[src/rtl/map_table_restore_ctrl_if.sv]
// rtl/map_table_restore_ctrl_if.sv - restore request, ROB read, map kill and free-list push signal bundle
interface map_table_restore_ctrl_if #(
  parameter int ROB_IDX_W = 4
);
  // branch-resolve request and ROB pointers
  logic                 restore_req_valid;
  logic [ROB_IDX_W-1:0] restore_req_rob_index;
  logic [ROB_IDX_W-1:0] rob_head_index;
  logic [ROB_IDX_W-1:0] rob_tail_index;

  // ROB read port
  logic [ROB_IDX_W-1:0] rob_read_index;
  logic                 rob_read_writes_reg;
  logic [4:0]           rob_read_dest_arch_reg_tag;
  logic [5:0]           rob_read_old_dest_phys_reg_tag;
  logic [5:0]           rob_read_new_dest_phys_reg_tag;

  // map table kill port
  logic                 kill_map_valid;
  logic [4:0]           kill_map_dest_arch_reg_tag;
  logic [5:0]           kill_map_old_dest_phys_reg_tag;
  logic [5:0]           kill_map_new_dest_phys_reg_tag;

  // free list push port
  logic                 free_push_valid;
  logic [5:0]           free_push_phys_reg_tag;
  logic                 free_push_ready;

  // status toward dispatch / ROB
  logic                 restore_busy;
  logic                 restore_done;
  logic [ROB_IDX_W-1:0] restore_new_tail;

  // environment side: resolve logic, ROB, map table and free list
  modport master (
    output restore_req_valid, restore_req_rob_index, rob_head_index, rob_tail_index,
    output rob_read_writes_reg, rob_read_dest_arch_reg_tag,
    output rob_read_old_dest_phys_reg_tag, rob_read_new_dest_phys_reg_tag,
    output free_push_ready,
    input  rob_read_index,
    input  kill_map_valid, kill_map_dest_arch_reg_tag,
    input  kill_map_old_dest_phys_reg_tag, kill_map_new_dest_phys_reg_tag,
    input  free_push_valid, free_push_phys_reg_tag,
    input  restore_busy, restore_done, restore_new_tail
  );

  // restore controller side
  modport slave (
    input  restore_req_valid, restore_req_rob_index, rob_head_index, rob_tail_index,
    input  rob_read_writes_reg, rob_read_dest_arch_reg_tag,
    input  rob_read_old_dest_phys_reg_tag, rob_read_new_dest_phys_reg_tag,
    input  free_push_ready,
    output rob_read_index,
    output kill_map_valid, kill_map_dest_arch_reg_tag,
    output kill_map_old_dest_phys_reg_tag, kill_map_new_dest_phys_reg_tag,
    output free_push_valid, free_push_phys_reg_tag,
    output restore_busy, restore_done, restore_new_tail
  );
endinterface

[src/rtl/map_table_restore_ctrl.sv]
// rtl/map_table_restore_ctrl.sv - mispredict map-table restore walker; optional counters under MAP_RESTORE_PERF_CNT_EN
module map_table_restore_ctrl #(
  parameter int ROB_DEPTH = 16,
  parameter int ROB_IDX_W = $clog2(ROB_DEPTH)
) (
  input  logic CLK,
  input  logic nRST,
`ifdef MAP_RESTORE_PERF_CNT_EN
  output logic [15:0] perf_restore_count,
  output logic [15:0] perf_walk_cycles,
`endif
  map_table_restore_ctrl_if.slave ctrl
);

  typedef enum logic [1:0] {
    IDLE = 2'd0,
    WALK = 2'd1,
    DONE = 2'd2
  } state_t;

  localparam logic [ROB_IDX_W-1:0] IDX_ONE = ROB_IDX_W'(1);

  state_t               state_q, state_d;
  logic [ROB_IDX_W-1:0] ptr_q, ptr_d;
  logic [ROB_IDX_W-1:0] target_q, target_d;

  logic [ROB_IDX_W-1:0] ptr_dec;
  logic [ROB_IDX_W-1:0] tail_dec;
  logic [ROB_IDX_W-1:0] req_age;
  logic [ROB_IDX_W-1:0] tgt_age;
  logic [ROB_IDX_W-1:0] ptr_age;
  logic [ROB_IDX_W-1:0] walk_target;
  logic                 end_now;
  logic                 progress;

  logic                 rob_read_index_o;
  logic [ROB_IDX_W-1:0] rob_read_idx;
  logic                 kill_valid;
  logic [4:0]           kill_arch;
  logic [5:0]           kill_old;
  logic [5:0]           kill_new;
  logic                 push_valid;
  logic [5:0]           push_tag;
  logic                 busy;
  logic                 done;
  logic [ROB_IDX_W-1:0] new_tail;

  // ages are measured from the ROB head so wrapped indices compare correctly
  assign ptr_dec  = ptr_q - IDX_ONE;
  assign tail_dec = ctrl.rob_tail_index - IDX_ONE;
  assign req_age  = ctrl.restore_req_rob_index - ctrl.rob_head_index;
  assign tgt_age  = target_q - ctrl.rob_head_index;
  assign ptr_age  = ptr_q - ctrl.rob_head_index;

  // next-state, walk pointer, target and all port outputs
  always_comb begin
    state_d          = state_q;
    ptr_d            = ptr_q;
    target_d         = target_q;
    walk_target      = target_q;
    end_now          = 1'b0;
    progress         = 1'b0;
    rob_read_index_o = 1'b0;
    kill_valid       = 1'b0;
    kill_arch        = '0;
    kill_old         = '0;
    kill_new         = '0;
    push_valid       = 1'b0;
    push_tag         = '0;
    busy             = 1'b0;
    done             = 1'b0;
    new_tail         = '0;

    case (state_q)
      IDLE: begin
        busy = ctrl.restore_req_valid;
        if (ctrl.restore_req_valid) begin
          target_d = ctrl.restore_req_rob_index;
          if (tail_dec == ctrl.restore_req_rob_index) begin
            // mispredicting instruction is the youngest: nothing to undo
            state_d = DONE;
          end else begin
            ptr_d   = tail_dec;
            state_d = WALK;
          end
        end
      end

      WALK: begin
        busy             = 1'b1;
        rob_read_index_o = 1'b1;
        // an older mispredict extends the walk; younger or equal ones are dropped
        if (ctrl.restore_req_valid && (req_age < tgt_age)) begin
          target_d    = ctrl.restore_req_rob_index;
          walk_target = ctrl.restore_req_rob_index;
          end_now     = (ptr_age <= req_age);
        end

        if (end_now) begin
          state_d = DONE;
        end else begin
          // a writing entry only retires once the free list can take its register
          progress = !ctrl.rob_read_writes_reg || ctrl.free_push_ready;
          if (ctrl.rob_read_writes_reg && ctrl.free_push_ready) begin
            kill_valid = 1'b1;
            kill_arch  = ctrl.rob_read_dest_arch_reg_tag;
            kill_old   = ctrl.rob_read_old_dest_phys_reg_tag;
            kill_new   = ctrl.rob_read_new_dest_phys_reg_tag;
            push_valid = 1'b1;
            push_tag   = ctrl.rob_read_new_dest_phys_reg_tag;
          end
          if (progress) begin
            if (ptr_dec == walk_target) begin
              state_d = DONE;
            end else begin
              ptr_d = ptr_dec;
            end
          end
        end
      end

      DONE: begin
        busy     = 1'b1;
        done     = 1'b1;
        new_tail = target_q + IDX_ONE;
        state_d  = IDLE;
      end

      default: begin
        state_d = IDLE;
      end
    endcase

    rob_read_idx = rob_read_index_o ? ptr_q : '0;
  end

  assign ctrl.rob_read_index                 = rob_read_idx;
  assign ctrl.kill_map_valid                 = kill_valid;
  assign ctrl.kill_map_dest_arch_reg_tag     = kill_arch;
  assign ctrl.kill_map_old_dest_phys_reg_tag = kill_old;
  assign ctrl.kill_map_new_dest_phys_reg_tag = kill_new;
  assign ctrl.free_push_valid                = push_valid;
  assign ctrl.free_push_phys_reg_tag         = push_tag;
  assign ctrl.restore_busy                   = busy;
  assign ctrl.restore_done                   = done;
  assign ctrl.restore_new_tail               = new_tail;

  // walker state registers; reset abandons any partial walk
  always_ff @(posedge CLK or negedge nRST) begin
    if (!nRST) begin
      state_q  <= IDLE;
      ptr_q    <= '0;
      target_q <= '0;
    end else begin
      state_q  <= state_d;
      ptr_q    <= ptr_d;
      target_q <= target_d;
    end
  end

`ifdef MAP_RESTORE_PERF_CNT_EN
  logic [15:0] perf_restore_count_q, perf_restore_count_d;
  logic [15:0] perf_walk_cycles_q, perf_walk_cycles_d;

  // saturating event counters: completed restores and walk cycles (stalls included)
  always_comb begin
    perf_restore_count_d = perf_restore_count_q;
    perf_walk_cycles_d   = perf_walk_cycles_q;
    if ((state_q == DONE) && (perf_restore_count_q != 16'hFFFF)) begin
      perf_restore_count_d = perf_restore_count_q + 16'd1;
    end
    if ((state_q == WALK) && (perf_walk_cycles_q != 16'hFFFF)) begin
      perf_walk_cycles_d = perf_walk_cycles_q + 16'd1;
    end
  end

  // counter registers
  always_ff @(posedge CLK or negedge nRST) begin
    if (!nRST) begin
      perf_restore_count_q <= '0;
      perf_walk_cycles_q   <= '0;
    end else begin
      perf_restore_count_q <= perf_restore_count_d;
      perf_walk_cycles_q   <= perf_walk_cycles_d;
    end
  end

  assign perf_restore_count = perf_restore_count_q;
  assign perf_walk_cycles   = perf_walk_cycles_q;
`endif

endmodule

[src/flat_wrapper.sv]
// flat-port wrapper written by rule: the top's interface ports become plain ports
module map_table_restore_ctrl_flat 
#(
  parameter int ROB_DEPTH = 16,
  parameter int ROB_IDX_W = $clog2(ROB_DEPTH)
)
  (CLK, nRST, ctrl_restore_req_valid, ctrl_restore_req_rob_index, ctrl_rob_head_index, ctrl_rob_tail_index, ctrl_rob_read_writes_reg, ctrl_rob_read_dest_arch_reg_tag, ctrl_rob_read_old_dest_phys_reg_tag, ctrl_rob_read_new_dest_phys_reg_tag, ctrl_free_push_ready, ctrl_rob_read_index, ctrl_kill_map_valid, ctrl_kill_map_dest_arch_reg_tag, ctrl_kill_map_old_dest_phys_reg_tag, ctrl_kill_map_new_dest_phys_reg_tag, ctrl_free_push_valid, ctrl_free_push_phys_reg_tag, ctrl_restore_busy, ctrl_restore_done, ctrl_restore_new_tail);
  map_table_restore_ctrl_if #(.ROB_IDX_W(ROB_IDX_W)) ctrl_i ();
  input  logic CLK;
  input  logic nRST;
  input wire logic [$bits(ctrl_i.restore_req_valid)-1:0] ctrl_restore_req_valid;
  input wire logic [$bits(ctrl_i.restore_req_rob_index)-1:0] ctrl_restore_req_rob_index;
  input wire logic [$bits(ctrl_i.rob_head_index)-1:0] ctrl_rob_head_index;
  input wire logic [$bits(ctrl_i.rob_tail_index)-1:0] ctrl_rob_tail_index;
  input wire logic [$bits(ctrl_i.rob_read_writes_reg)-1:0] ctrl_rob_read_writes_reg;
  input wire logic [$bits(ctrl_i.rob_read_dest_arch_reg_tag)-1:0] ctrl_rob_read_dest_arch_reg_tag;
  input wire logic [$bits(ctrl_i.rob_read_old_dest_phys_reg_tag)-1:0] ctrl_rob_read_old_dest_phys_reg_tag;
  input wire logic [$bits(ctrl_i.rob_read_new_dest_phys_reg_tag)-1:0] ctrl_rob_read_new_dest_phys_reg_tag;
  input wire logic [$bits(ctrl_i.free_push_ready)-1:0] ctrl_free_push_ready;
  output wire logic [$bits(ctrl_i.rob_read_index)-1:0] ctrl_rob_read_index;
  output wire logic [$bits(ctrl_i.kill_map_valid)-1:0] ctrl_kill_map_valid;
  output wire logic [$bits(ctrl_i.kill_map_dest_arch_reg_tag)-1:0] ctrl_kill_map_dest_arch_reg_tag;
  output wire logic [$bits(ctrl_i.kill_map_old_dest_phys_reg_tag)-1:0] ctrl_kill_map_old_dest_phys_reg_tag;
  output wire logic [$bits(ctrl_i.kill_map_new_dest_phys_reg_tag)-1:0] ctrl_kill_map_new_dest_phys_reg_tag;
  output wire logic [$bits(ctrl_i.free_push_valid)-1:0] ctrl_free_push_valid;
  output wire logic [$bits(ctrl_i.free_push_phys_reg_tag)-1:0] ctrl_free_push_phys_reg_tag;
  output wire logic [$bits(ctrl_i.restore_busy)-1:0] ctrl_restore_busy;
  output wire logic [$bits(ctrl_i.restore_done)-1:0] ctrl_restore_done;
  output wire logic [$bits(ctrl_i.restore_new_tail)-1:0] ctrl_restore_new_tail;
  assign ctrl_i.restore_req_valid = ctrl_restore_req_valid;
  assign ctrl_i.restore_req_rob_index = ctrl_restore_req_rob_index;
  assign ctrl_i.rob_head_index = ctrl_rob_head_index;
  assign ctrl_i.rob_tail_index = ctrl_rob_tail_index;
  assign ctrl_i.rob_read_writes_reg = ctrl_rob_read_writes_reg;
  assign ctrl_i.rob_read_dest_arch_reg_tag = ctrl_rob_read_dest_arch_reg_tag;
  assign ctrl_i.rob_read_old_dest_phys_reg_tag = ctrl_rob_read_old_dest_phys_reg_tag;
  assign ctrl_i.rob_read_new_dest_phys_reg_tag = ctrl_rob_read_new_dest_phys_reg_tag;
  assign ctrl_i.free_push_ready = ctrl_free_push_ready;
  assign ctrl_rob_read_index = ctrl_i.rob_read_index;
  assign ctrl_kill_map_valid = ctrl_i.kill_map_valid;
  assign ctrl_kill_map_dest_arch_reg_tag = ctrl_i.kill_map_dest_arch_reg_tag;
  assign ctrl_kill_map_old_dest_phys_reg_tag = ctrl_i.kill_map_old_dest_phys_reg_tag;
  assign ctrl_kill_map_new_dest_phys_reg_tag = ctrl_i.kill_map_new_dest_phys_reg_tag;
  assign ctrl_free_push_valid = ctrl_i.free_push_valid;
  assign ctrl_free_push_phys_reg_tag = ctrl_i.free_push_phys_reg_tag;
  assign ctrl_restore_busy = ctrl_i.restore_busy;
  assign ctrl_restore_done = ctrl_i.restore_done;
  assign ctrl_restore_new_tail = ctrl_i.restore_new_tail;
  map_table_restore_ctrl #(.ROB_DEPTH(ROB_DEPTH), .ROB_IDX_W(ROB_IDX_W)) u_core (.CLK(CLK), .nRST(nRST), .ctrl(ctrl_i));
endmodule
[config.mk]
export PLATFORM = ihp-sg13g2
export DESIGN_NAME = map_table_restore_ctrl_flat
export DESIGN_NICKNAME = d
export VERILOG_FILES = /design/src/rtl/map_table_restore_ctrl_if.sv /design/src/rtl/map_table_restore_ctrl.sv /design/src/flat_wrapper.sv
export SDC_FILE = /design/constraint.sdc
export NUM_CORES = 1
export LEC_CHECK = 0
export BUFFER_PORTS_ARGS = -buffer_cell sg13g2_buf_2
export CORE_MARGIN = 20
export CORE_UTILIZATION = 57
export DETAILED_ROUTE_END_ITERATION = 16
export PLACE_DENSITY = 0.9
export SLEW_MARGIN = 30
export SYNTH_ARGS = -nofsm -noshare
export SYNTH_HDL_FRONTEND = slang
export SYNTH_SLANG_ARGS = --single-unit
[constraint.sdc]
create_clock -name CLK -period 4.5 [get_ports CLK]
set_clock_uncertainty 0.2 [all_clocks]
set_input_delay 0 -clock CLK [delete_from_list [all_inputs] [get_ports CLK]]
set_output_delay 0 -clock CLK [all_outputs]
set_load 0.03 [all_outputs]
* Word level (Yosys, flattened, before mapping)
Index checks and enable logic that the tools add are counted.
** Word-level totals
- Word-level logic and storage cells :: 67
- Input port bits :: 34
- Flip-flop bits (word level) :: 10
- Output and inout port bits :: 35
** Cells by class
- Mux-type cells :: 35
- $add $sub $neg :: 6
- Equality and inequality tests :: 11
- Reduce and logical (&&, ||, !) cells :: 10
- Magnitude comparators :: 2
** Operator list (number)
- $mux W4 :: 10
- $mux W6 :: 6
- $pmux W4 S2 :: 2
- $mux W5 :: 3
- $sub A4 B4 Y4 :: 3
- $mux W2 :: 5
- $eq A4 B4 Y1 :: 2
- $ne A2 B2 Y1 const B :: 4
- $sub A4 B1 Y4 const B :: 2
- $mux W1 :: 7
- $ne A3 B1 Y1 const B :: 2
- $reduce_and A6 Y1 :: 1
- $add A4 B1 Y4 const B :: 1
- $le A4 B4 Y1 :: 1
- $lt A4 B4 Y1 :: 1
- $pmux W2 S2 :: 1
- $reduce_and A3 Y1 :: 1
- $eq A2 B1 Y1 const B :: 1
- $eq A2 B2 Y1 const B :: 1
- $logic_and A1 B1 Y1 :: 2
- $logic_not A2 Y1 :: 1
- $ne A2 B1 Y1 const B :: 1
- $pmux W1 S2 :: 1
- $reduce_and A2 Y1 :: 1
- 4 further kinds :: 4

* Longest topological paths before layout
Gate-level depths: netlist (run 1).
- Word-level depth :: 10
- Depth in mapped cells :: 16
- Gate-level depth less buffers :: 11

* Least setup slack after synthesis (run 1)
Ideal clock, no wire load.
- Path kind :: reg2out
- Start point :: reg u_core.target_q[0]
- End point :: out ctrl_kill_map_new_dest_phys_reg_tag[0]
- Data required time :: 4.300 ns
- Path slack :: 2.275 ns
- Stages on the path, launching flop included :: 16
- Buffers on the path :: 6
- Arrival :: 2.025 ns
- Path through :: dfrbpq_1 buf_8 nand2b_1 a21oi_1 o21ai_1 mux4_1 o21ai_1 buf_4 a221oi_1 buf_2 nor2_1 and3_1 buf_2 buf_2 and2_1 buf_1
** On the way
- Longest elaborated chain between the ends :: 7
** Ends and longest elaborated chain
- start, declared :: RTL line map_table_restore_ctrl.sv:25 : logic [ROB_IDX_W-1:0] target_q, target_d;
- start signal, assigned :: RTL line map_table_restore_ctrl.sv:157 : target_q <= target_d;
- $sub A4 B4 Y4 :: RTL line map_table_restore_ctrl.sv:52 : assign tgt_age = target_q - ctrl.rob_head_index;
- $lt A4 B4 Y1 :: RTL line map_table_restore_ctrl.sv:93 : if (ctrl.restore_req_valid && (req_age < tgt_age)) begin
- $logic_and A1 B1 Y1 :: RTL line map_table_restore_ctrl.sv:93
- $mux W1 :: RTL line map_table_restore_ctrl.sv:93
- $mux W1 :: RTL line map_table_restore_ctrl.sv:74 : case (state_q)
- $mux W6 (2 in series)
- end, declared :: RTL line flat_wrapper.sv:24 : output wire logic [$bits(ctrl_i.kill_map_new_dest_phys_reg_tag)-1:0] ctrl_kill_map_new_dest_phys_reg_tag;
No other way between the ends. The select of a mux whose other input is x is not followed.

* Worst setup path after layout (run 1)
- Start point :: reg u_core.target_q[1]
- End point :: reg u_core.state_q[1]
** On the way
- Longest elaborated chain between the ends :: 8
- Elaborated cells on any way between the ends :: 13
- Classes of those cells :: add/sub: 1; order compare: 1; eq/ne: 3; mux: 6; reduce/logical: 2
** Ends and longest elaborated chain
- $sub A4 B4 Y4 :: RTL line map_table_restore_ctrl.sv:52
- $lt A4 B4 Y1 :: RTL line map_table_restore_ctrl.sv:93
- $logic_and A1 B1 Y1 :: RTL line map_table_restore_ctrl.sv:93
- $mux W4 :: RTL line map_table_restore_ctrl.sv:93
- $mux W4 :: RTL line map_table_restore_ctrl.sv:74
- $eq A4 B4 Y1 :: RTL line map_table_restore_ctrl.sv:113 : if (ptr_dec == walk_target) begin
- $ne A3 B1 Y1 (no source line)
- $reduce_and A3 Y1 (no source line)
- end signal, assigned :: RTL line map_table_restore_ctrl.sv:155 : state_q <= state_d;
- end, declared :: RTL line map_table_restore_ctrl.sv:23 : state_t state_q, state_d;
Parallel ways exist; a longest one is shown, timed or not. The select of a mux whose other input is x is not followed.
A chain may end at the register's enable or synchronous reset.

==> flow_metrics.env, run 1 <==
export IMPL_status="finished clean"
export IMPL_synthMuxAreaShare=0.0958
export IMPL_finalNonFillerCells=311
export IMPL_max_freq_mhz=327
export IMPL_cts_buffers=3
export IMPL_yosys_area_top_type="dfrbpq_1"
export IMPL_clk_pin_slew_ns=0.04
export IMPL_fp_dieH_um=111
export IMPL_drv_slew=0
export IMPL_worst_pin_slew_ns=0.397
export IMPL_synth_top_flop_cell="dfrbpq_1"
export IMPL_die_x_um=111
export IMPL_clk_latency_ns=0.17
export IMPL_hold_class="in -> reg"
export IMPL_yosys_top_cells_count="26 x and2_1, 22 x nor2_1, 21 x o21ai_1"
export IMPL_end_kind="flip-flop"
export IMPL_area_growth_pct=24.3
export IMPL_drv_fanout=0
export IMPL_ir_drop_v=0.00449
export IMPL_wl_metal3_mm=2.79
export IMPL_first_global_vias=1706
export IMPL_synth_xor_area_frac=0.101
export IMPL_rsz0062_at_grt="false"
export IMPL_tap_cells=0
export IMPL_drt_total_wl_mm=7.28
export IMPL_syn_area_um2=2860
export IMPL_comb_power_share=0.680
export IMPL_final_setup_tns_ns=0
export IMPL_grt_antenna_before_repair=0
export IMPL_reg2regPathDepth=12
export IMPL_r2r_start="u_core.target_q[1]"
export IMPL_switchingPower_mw=0.363
export IMPL_ys_seq_elements=10
export IMPL_p_int_mw=0.480
export IMPL_dr_wl_metal4_um=276
export IMPL_cp_arrival_ns=2.90
export IMPL_synthCells=238
export IMPL_report_final_setup_viol=0
export IMPL_cts_root_buf="buf_4"
export IMPL_yosysMostFrequentCell="and2_1"
export IMPL_syn_area_per_cell_um2=12.0
export IMPL_critical_path_required_ns=4.35
export IMPL_fin_crit_sh=0.679
export IMPL_drive_gt1_frac=0.244
export IMPL_ant_nets=0
export IMPL_die_area_um2=12300
export IMPL_drc_errors=0
export IMPL_io_pins=69
export IMPL_cp_max_fo=7
export IMPL_crit_end="u_core.state_q[1]"
export IMPL_start_kind="flip-flop"
export IMPL_vias=1813
export IMPL_p_clk_frac=0.051
export IMPL_maxCapViolCount=0
export IMPL_final_cell_area_um2=3560
export IMPL_wl_metal2_mm=4.22
export IMPL_power_density_nw_per_um2=237
export IMPL_wl_per_cell_um=23.4
export IMPL_p_leak_nw=102
export IMPL_seq_area_frac_synth=0.171
export IMPL_fin_crit_ns=3.05
export IMPL_synth_top_area_frac=0.171
export IMPL_crit_start="u_core.target_q[1]"
export IMPL_rrSetupSlack_ns=1.45
export IMPL_rows=18
export IMPL_synth_comb_area_leader="simple AND/OR/NAND/NOR gates"
export IMPL_synthTopCellsByArea="dfrbpq_1 17%, and2_1 8.2%, mux2_1 8.2%"
export IMPL_crit_type="reg -> reg"
export IMPL_vias_per_cell=5.83
export IMPL_synth_compound_area_share=0.157
export IMPL_start_util=0.596
export IMPL_drtIter0Drc=110
export IMPL_yosys_warnings=1
export IMPL_clk_path_buf_depth=2
export IMPL_clock_sinks=10
export IMPL_grt_max_degree=9
export IMPL_finalHoldViolCount=0
export IMPL_dp_cells=300
export IMPL_grt_overflow_total=0
export IMPL_synthesis_nets=272
export IMPL_timing_slew_headroom=0.842
export IMPL_gp_congestion=0.563
export IMPL_num_nets_final=347
export IMPL_port_buffer_count=68
export IMPL_placed_area_um2=3380
export IMPL_hpwlAfterDp_mm=5.97
export IMPL_core_area_um2=4800
export IMPL_utilization=0.741
export IMPL_grt_pass1_wl_mm=10.9
export IMPL_track_usage=0.0790
export IMPL_yosys_area_share_simple=0.391
export IMPL_synth_cell_type_count=31
export IMPL_diodes=0
export IMPL_seqPwrFrac=0.269
export IMPL_timing_rr_end="u_core.state_q[1]"
export IMPL_first_pass_iters=4
export IMPL_cts_tree="built"
export IMPL_htreeDepth=1
export IMPL_swShare=0.431
## stage by stage
stage / setup WS, ns / power (mW) / hold slack (ns)
2_1_floorplan: 2.27 / 0.673 / -0.104
3_3_place_gp: 1.88 / 0.764 / -0.0229
3_5_place_dp: 1.78 / 0.779 / -0.0198
4_1_cts: 1.48 / 0.836 / 0.00189
5_1_grt: 1.31 / 0.896 / 0.0200
6_report: 1.45 / 0.843 / 0.000501
## power groups by stage
stage / clock (mW) / combinational, mW / sequential, mW
after floorplan: 0 / 0.462 / 0.211
after global placement: 0 / 0.538 / 0.226
after detailed placement: 0 / 0.552 / 0.227
after CTS: 0.0438 / 0.566 / 0.226
after global routing: 0.0467 / 0.617 / 0.232
final: 0.0428 / 0.573 / 0.227
## cell families (layout without fill, tap and decap cells)
| group | Yosys count | after routing |
|---|---|---|
| flops | 10 | 10 |
| xor+xnor | 20 | 20 |
| mux | 14 | 14 |
| simple gates | 122 | 122 |
| buf+inv | 27 | 100 |
| compound gates | 45 | 45 |
## cell type report
class	instances	area [um^2]
Fill cell	237	1240
Sequential cell	10	490
Inverter	6	32.7
Multi-Input combinational cell	201	2130
Clock buffer	3	43.5
Timing Repair Buffer	91	856
## layer usage
| layer | GRT usage | part of all wire | up-vias |
|---|---|---|---|
| Metal3 | 0.106 | 0.38 | 69 |
| Metal2 | 0.226 | 0.58 | 790 |
| Metal5 | 0 | 0 | - |
| Metal4 | 0 | 0.038 | 0 |
| Metal1 | - | - | 954 |
## critical path: stages (launching register included)
cell and delay (ns):
dfrbpq_1 0.24, buf_1 0.18, nor2b_1 0.16, a21oi_1 0.08, o21ai_1 0.16, mux4_1 0.26, o21ai_1 0.34, mux2_1 0.26
xor2_1 0.11, or4_1 0.33, o21ai_1 0.15, and2_1 0.11, dlygate4sd3_1 0.36
## sequential cells by signal, summed over array words and instances, names as in the netlist
signal           flops
u_core.target_q      4
u_core.ptr_q         4
u_core.state_q       2
## worst min-delay path by stage
stage	from	end	slack, ns	cells after the start
after global placement	nRST	u_core.target_q[2]	-0.02	1
after detailed placement	nRST	u_core.target_q[2]	-0.02	1
after floorplan	nRST	u_core.ptr_q[0]	-0.10	0
after global routing	ctrl_restore_req_rob_index[0]	u_core.target_q[0]	0.02	3
after CTS	ctrl_restore_req_rob_index[0]	u_core.target_q[0]	0.002	3
final	ctrl_restore_req_rob_index[0]	u_core.target_q[0]	0.0005	3
## timing repair
action                                 4_1_cts  5_1_grt
setup buffers                                0        0
endpoints found under the hold margin        7        0
hold buffers                                 8        0
resized for setup                            0        0
## cell usage in the layout, fill, tap and decap left out, types with 3 or more instances in the layout
| cell type | count |
|---|---|
| xnor2_1 | 13 |
| buf_1 | 15 |
| buf_2 | 68 |
| dfrbpq_1 | 10 |
| a22oi_1 | 6 |
| mux2_1 | 13 |
| a21oi_1 | 12 |
| a221oi_1 | 5 |
| xor2_1 | 7 |
| buf_4 | 3 |
| nand2_1 | 8 |
| nor2_1 | 22 |
| nor2b_1 | 20 |
| and2_1 | 26 |
| nand3b_1 | 4 |
| dlygate4sd3_1 | 8 |
| nand2b_1 | 19 |
| and3_1 | 3 |
| nor3_1 | 7 |
| inv_1 | 6 |
| nand3_1 | 4 |
| o21ai_1 | 21 |
Power figures use the tool's default switching activity.
==> run 2, diff against run 1 <==
--- a/config.mk
+++ b/config.mk
@@ -7,9 +7,9 @@
 export LEC_CHECK = 0
 export BUFFER_PORTS_ARGS = -buffer_cell sg13g2_buf_2
 export CORE_MARGIN = 20
-export CORE_UTILIZATION = 57
+export CORE_UTILIZATION = 47
 export DETAILED_ROUTE_END_ITERATION = 16
-export PLACE_DENSITY = 0.9
+export PLACE_DENSITY = 0.79
 export SLEW_MARGIN = 30
 export SYNTH_ARGS = -nofsm -noshare
 export SYNTH_HDL_FRONTEND = slang
==> constraint.sdc (replaced) <==
create_clock -name CLK -period 2.57 [get_ports CLK]
set_clock_uncertainty 0.2 [all_clocks]
set_input_delay 0 -clock CLK [delete_from_list [all_inputs] [get_ports CLK]]
set_output_delay 0 -clock CLK [all_outputs]
set_load 0.03 [all_outputs]
==> run 2 against run 1 <==
  * Design area increased by 0.87%
  * Die area grew 13%
  * Final cell count grew 0.96%
  * Critical path type is now in -> reg
  * Critical endpoint unchanged
  * Largest cell class unchanged
==> flow_metrics.env, run 2 (synthesized netlist as in run 1, its figures left out) <==
export IMPL_status="finished clean"
export IMPL_grt_overflow_total=0
export IMPL_fin_crit_ns=2.40
export IMPL_timing_slew_headroom=0.890
export IMPL_vias_per_cell=5.62
export IMPL_final_setup_tns_ns=0
export IMPL_die_x_um=118
export IMPL_dr_wl_metal4_um=86
export IMPL_end_kind="flip-flop"
export IMPL_track_usage=0.0710
export IMPL_multi_input_area_um2=2130
export IMPL_drv_fanout=0
export IMPL_wl_metal3_mm=2.76
export IMPL_drv_slew=0
export IMPL_dp_cells=303
export IMPL_ant_nets=0
export IMPL_port_buffer_count=68
export IMPL_hold_class="in -> reg"
export IMPL_drtIter0Drc=118
export IMPL_grt_antenna_before_repair=0
export IMPL_vias=1765
export IMPL_htreeDepth=1
export IMPL_start_util=0.512
export IMPL_worst_pin_slew_ns=0.277
export IMPL_diodes=0
export IMPL_area_growth_pct=25.4
export IMPL_maxCapViolCount=0
export IMPL_p_leak_nw=145
export IMPL_drc_errors=0
export IMPL_ir_drop_v=0.00568
export IMPL_wl_per_cell_um=23.0
export IMPL_clock_sinks=10
export IMPL_drive_gt1_frac=0.252
export IMPL_reg_top3="u_core.ptr_q: 4 flops, u_core.target_q: 4 flops, u_core.state_q: 2 flops"
export IMPL_fp_dieH_um=118
export IMPL_critical_path_required_ns=2.43
export IMPL_cts_buffers=3
export IMPL_max_freq_mhz=417
export IMPL_rows=19
export IMPL_clk_latency_ns=0.17
export IMPL_clk_path_buf_depth=2
export IMPL_final_cell_mix="69 x buf_2, 26 x and2_1, 22 x nor2_1, 21 x o21ai_1, 20 x nor2b_1"
export IMPL_cts_tree="built"
export IMPL_tap_cells=0
export IMPL_first_global_vias=1766
export IMPL_crit_type="in -> reg"
export IMPL_grt_max_degree=9
export IMPL_power_density_nw_per_um2=414
export IMPL_finalHoldViolCount=0
export IMPL_report_final_setup_viol=0
export IMPL_final_common_cell="buf_2"
export IMPL_placed_area_um2=3400
export IMPL_num_nets_final=350
export IMPL_core_area_um2=5580
export IMPL_wl_metal2_mm=4.38
export IMPL_die_area_um2=13900
export IMPL_ff_latch_area_um2=490
export IMPL_grt_pass1_wl_mm=11.2
export IMPL_finalNonFillerCells=314
export IMPL_cts_root_buf="buf_4"
export IMPL_gp_congestion=0.527
export IMPL_final_cell_area_um2=3590
export IMPL_num_fill_cells=326
export IMPL_hpwlAfterDp_mm=6.14
export IMPL_first_pass_iters=4
export IMPL_cp_max_fo=6
export IMPL_finalPower_mw=1.49
export IMPL_clk_pin_slew_ns=0.04
export IMPL_utilization=0.642
export IMPL_fin_crit_sh=0.933
export IMPL_cp_arrival_ns=2.25
export IMPL_start_kind="input pin"
export IMPL_io_pins=69
export IMPL_drt_total_wl_mm=7.23
-- run 2: changes by cell type in the layout (fill, tap and decap cells not counted) --
cell,change
dlygate4sd3_1,-1
buf_2,+1
and3_2,+1
buf_8,+1
and3_1,-1
buf_1,+2
-- run 2: stage by stage --
step | setup WS, ns | hold slack (ns)
final | 0.172 | 0.00235
after global routing | -0.0145 | 0.0161
after CTS | 0.0395 | 0.00106
after detailed placement | 0.119 | -0.0182
after global placement | 0.200 | -0.0191
after floorplan | 0.345 | -0.104
-- run 2: final cells by class --
cell class | count | area share
clock buffer | 3 | 0.0121
inverter | 6 | 0.00910
multi-input combinational | 201 | 0.595
sequential | 10 | 0.137
timing repair buffer | 94 | 0.247
-- run 2: report_power, final --
part	internal (mW)	switching, mW
clock network	0.0429	0.0364
logic	0.483	0.528
registers	0.325	0.0695
total	0.852	0.633
-- run 2: metal layers --
metal   track usage  part of all wire  up-vias
Metal1            -                 -      959
Metal2        0.197              0.61      780
Metal3       0.0994              0.38       26
Metal4     0.000683             0.012        0
Metal5            0                 0        -
-- run 2: final timing paths --
kind,cells past startpoint,slack (ns),from,to
hold reg to reg,1,0.16,u_core.target_q[1],u_core.target_q[1]
hold / removal,3,0.002,ctrl_restore_req_rob_index[0],u_core.target_q[0]
setup / recovery,15,0.17,ctrl_restore_req_rob_index[1],u_core.state_q[1]
min in group asynchronous,2,0.16,nRST,u_core.ptr_q[2]
max in group asynchronous,3,1.68,nRST,u_core.state_q[0]
setup reg to reg,15,0.21,u_core.target_q[1],u_core.state_q[1]
-- run 2: timing repair --
action,CTS,global route
setup buffers,0,1
endpoints found under the setup margin,0,24
hold endpoints to repair,7,0
gates resized for setup,0,2
hold buffers,7,0
-- run 2: worst max-delay path: stages --
cell,delay [ns]
dlygate4sd3_1,0.34
buf_2,0.09
nor2b_2,0.17
nor3_2,0.07
o21ai_1,0.17
nand2_1,0.13
mux4_1,0.13
o21ai_1,0.15
buf_8,0.13
mux2_1,0.16
xor2_1,0.10
or4_1,0.23
buf_1,0.13
o21ai_1,0.13
and2_1,0.11
==> run 3, diff against run 2 <==
--- a/config.mk
+++ b/config.mk
@@ -7,9 +7,11 @@
 export LEC_CHECK = 0
 export BUFFER_PORTS_ARGS = -buffer_cell sg13g2_buf_2
 export CORE_MARGIN = 20
-export CORE_UTILIZATION = 47
+export CORE_UTILIZATION = 52
 export DETAILED_ROUTE_END_ITERATION = 16
-export PLACE_DENSITY = 0.79
+export GPL_TIMING_DRIVEN = 0
+export HOLD_SLACK_MARGIN = 0.06
+export PLACE_DENSITY = 0.83
 export SLEW_MARGIN = 30
 export SYNTH_ARGS = -nofsm -noshare
 export SYNTH_HDL_FRONTEND = slang
==> constraint.sdc (replaced) <==
create_clock -name CLK -period 2.7 [get_ports CLK]
set_clock_uncertainty 0.2 [all_clocks]
set_input_delay 0 -clock CLK [delete_from_list [all_inputs] [get_ports CLK]]
set_output_delay 0 -clock CLK [all_outputs]
set_load 0.03 [all_outputs]
==> run 3 against run 2 <==
  * Design area is 20% higher
  * Non-clock buffer count is 41 higher
  * Hold slack better by 0.091 ns
  * Critical endpoint is now ctrl_kill_map_new_dest_phys_reg_tag[2]
  * Largest power group unchanged
  * Setup slack worse by 0.066 ns
  * Sequential share of layout area is 2.2 points lower
  * Clock power is 7.2% lower
==> flow_metrics.env, run 3 (synthesized netlist as in run 1, its figures left out) <==
export IMPL_finalHoldViolCount=0
export IMPL_grt_max_degree=9
export IMPL_first_pass_iters=4
export IMPL_wl_per_cell_um=29.5
export IMPL_placed_area_um2=3560
export IMPL_dp_cells=318
export IMPL_hpwlAfterDp_mm=6.21
export IMPL_cts_buffers=3
export IMPL_timing_rr_end="u_core.ptr_q[0]"
export IMPL_r2r_start="u_core.target_q[0]"
export IMPL_htreeDepth=1
export IMPL_gp_congestion=0.574
export IMPL_p_leak_nw=94.2
export IMPL_tap_cells=0
export IMPL_clk_pin_slew_ns=0.04
export IMPL_switchingPower_mw=0.723
export IMPL_cts_root_buf="buf_4"
export IMPL_drive_gt1_frac=0.276
export IMPL_port_buffer_count=67
export IMPL_fp_dieH_um=114
export IMPL_cpPeakStageDelay_ns=0.25
export IMPL_final_cell_mix="68 x buf_2, 26 x and2_1, 26 x dlygate4sd3_1, 25 x buf_1"
export IMPL_finalPower_mw=1.67
export IMPL_cp_arrival_ns=2.39
export IMPL_crit_type="reg -> out"
export IMPL_num_fill_cells=176
export IMPL_status="finished clean"
export IMPL_vias=2265
export IMPL_cpMaxStageDelayCell="o21ai_1"
export IMPL_clk_path_buf_depth=2
export IMPL_fin_crit_sh=0.961
export IMPL_drtIter0Drc=224
export IMPL_cp_buffers_inverters=9
export IMPL_drc_errors=0
export IMPL_first_global_vias=2067
export IMPL_utilization=0.853
export IMPL_worstPathCellList="buf_2 > buf_8 > nand3b_1 > o21ai_1 > a22oi_1 > a21oi_1 > o21ai_1 > o21ai_1 > a221oi_1 > buf_2 > buf_8 > nor2_2 > and3_1 > buf_8 > buf_8 > buf_8 > and2_1 > buf_1 > buf_8"
export IMPL_rows=18
export IMPL_final_setup_tns_ns=0
export IMPL_p_int_mw=0.948
export IMPL_io_pins=69
export IMPL_max_freq_mhz=385
export IMPL_crit_start="u_core.ptr_q[1]"
export IMPL_clock_sinks=10
export IMPL_vias_per_cell=6.38
export IMPL_cts_tree="built"
export IMPL_swShare=0.433
export IMPL_final_cell_area_um2=4290
export IMPL_rrSetupSlack_ns=0.13
export IMPL_reg2regPathDepth=15
export IMPL_final_common_cell="buf_2"
export IMPL_comb_power_share=0.730
export IMPL_crit_family="compound AO/OA/AOI/OAI gates"
export IMPL_timing_slew_headroom=0.893
export IMPL_cp_common_cell="buf_8"
export IMPL_report_final_setup_viol=0
export IMPL_grt_pass1_wl_mm=13.8
export IMPL_hold_class="in -> reg"
export IMPL_end_kind="output pin"
export IMPL_maxCapViolCount=0
export IMPL_grt_antenna_before_repair=0
export IMPL_area_growth_pct=49.9
export IMPL_p_clk_frac=0.044
export IMPL_start_kind="flip-flop"
export IMPL_drt_total_wl_mm=10.5
export IMPL_reg_top3="u_core.ptr_q: 4 flops, u_core.target_q: 4 flops, u_core.state_q: 2 flops"
export IMPL_track_usage=0.0966
export IMPL_drv_slew=0
export IMPL_core_area_um2=5030
export IMPL_drv_fanout=0
export IMPL_worst_pin_slew_ns=0.269
export IMPL_fin_crit_ns=2.59
export IMPL_cp_max_fo=8
export IMPL_crit_end="ctrl_kill_map_new_dest_phys_reg_tag[2]"
export IMPL_clk_latency_ns=0.17
export IMPL_diodes=0
export IMPL_die_x_um=114
export IMPL_num_nets_final=391
export IMPL_seqPwrFrac=0.226
export IMPL_die_area_um2=13000
export IMPL_path_depth=19
export IMPL_critical_path_required_ns=2.50
export IMPL_finalNonFillerCells=355
export IMPL_grt_overflow_total=0
export IMPL_power_density_nw_per_um2=390
export IMPL_ant_nets=0
export IMPL_start_util=0.569
export IMPL_ir_drop_v=0.00430
## run 3: how the worst min path moves through the flow
stage / start / endpoint / cells after the start
6_report: ctrl_rob_tail_index[3] / u_core.ptr_q[3] / 6
5_1_grt: ctrl_rob_tail_index[3] / u_core.ptr_q[3] / 6
4_1_cts: ctrl_rob_tail_index[1] / u_core.ptr_q[1] / 6
3_5_place_dp: nRST / u_core.target_q[2] / 1
3_3_place_gp: ctrl_restore_req_rob_index[3] / u_core.target_q[3] / 3
2_1_floorplan: nRST / u_core.ptr_q[0] / 0
## run 3: layer usage
metal,wire length [um],GRT usage,vias to the layer above
Metal5,0,0,-
Metal4,1260,0.00939,0
Metal3,3860,0.128,181
Metal2,5340,0.268,1039
Metal1,-,-,1045
## run 3: cell type report
type | count | area (um^2) | area share
multi-input cells | 201 | 2160 | 0.503
repair buffers | 116 | 1350 | 0.316
flip-flops and latches | 10 | 492 | 0.115
plain buffers | 19 | 210 | 0.0491
clock buffers | 3 | 43.5 | 0.0102
inverters | 6 | 32.7 | 0.00761
## run 3: power groups by stage
| stage | Clock (mW) | Sequential [mW] | Combinational [mW] |
|---|---|---|---|
| after floorplan | 0 | 0.351 | 0.771 |
| after global placement | 0 | 0.363 | 0.955 |
| after detailed placement | 0 | 0.367 | 1.00 |
| after CTS | 0.0723 | 0.365 | 1.05 |
| after global routing | 0.0809 | 0.384 | 1.30 |
| final | 0.0737 | 0.377 | 1.22 |
## run 3: per-stage QoR
step	hold WS, ns	worst slack (ns)
after floorplan	-0.104	0.475
after global placement	0.0135	0.362
after detailed placement	-0.00382	-0.112
after CTS	0.0670	0.00825
after global routing	0.125	-0.0258
final	0.0930	0.105
## run 3: tightest hold or removal path, cell delays in order
cell,delay [ns]
buf_2,0.06
xnor2_1,0.11
nor2_1,0.05
nor2b_1,0.08
a221oi_1,0.07
nand2b_1,0.06
## run 3: repair_timing
action | 4_1_cts | 5_1_grt
endpoints found under the hold margin | 26 | 0
pin swaps | 2 | 13
cloned | 0 | 0
resized for setup | 10 | 28
setup buffers | 1 | 10
hold buffers | 26 | 0
endpoints found under the setup margin | 16 | 25
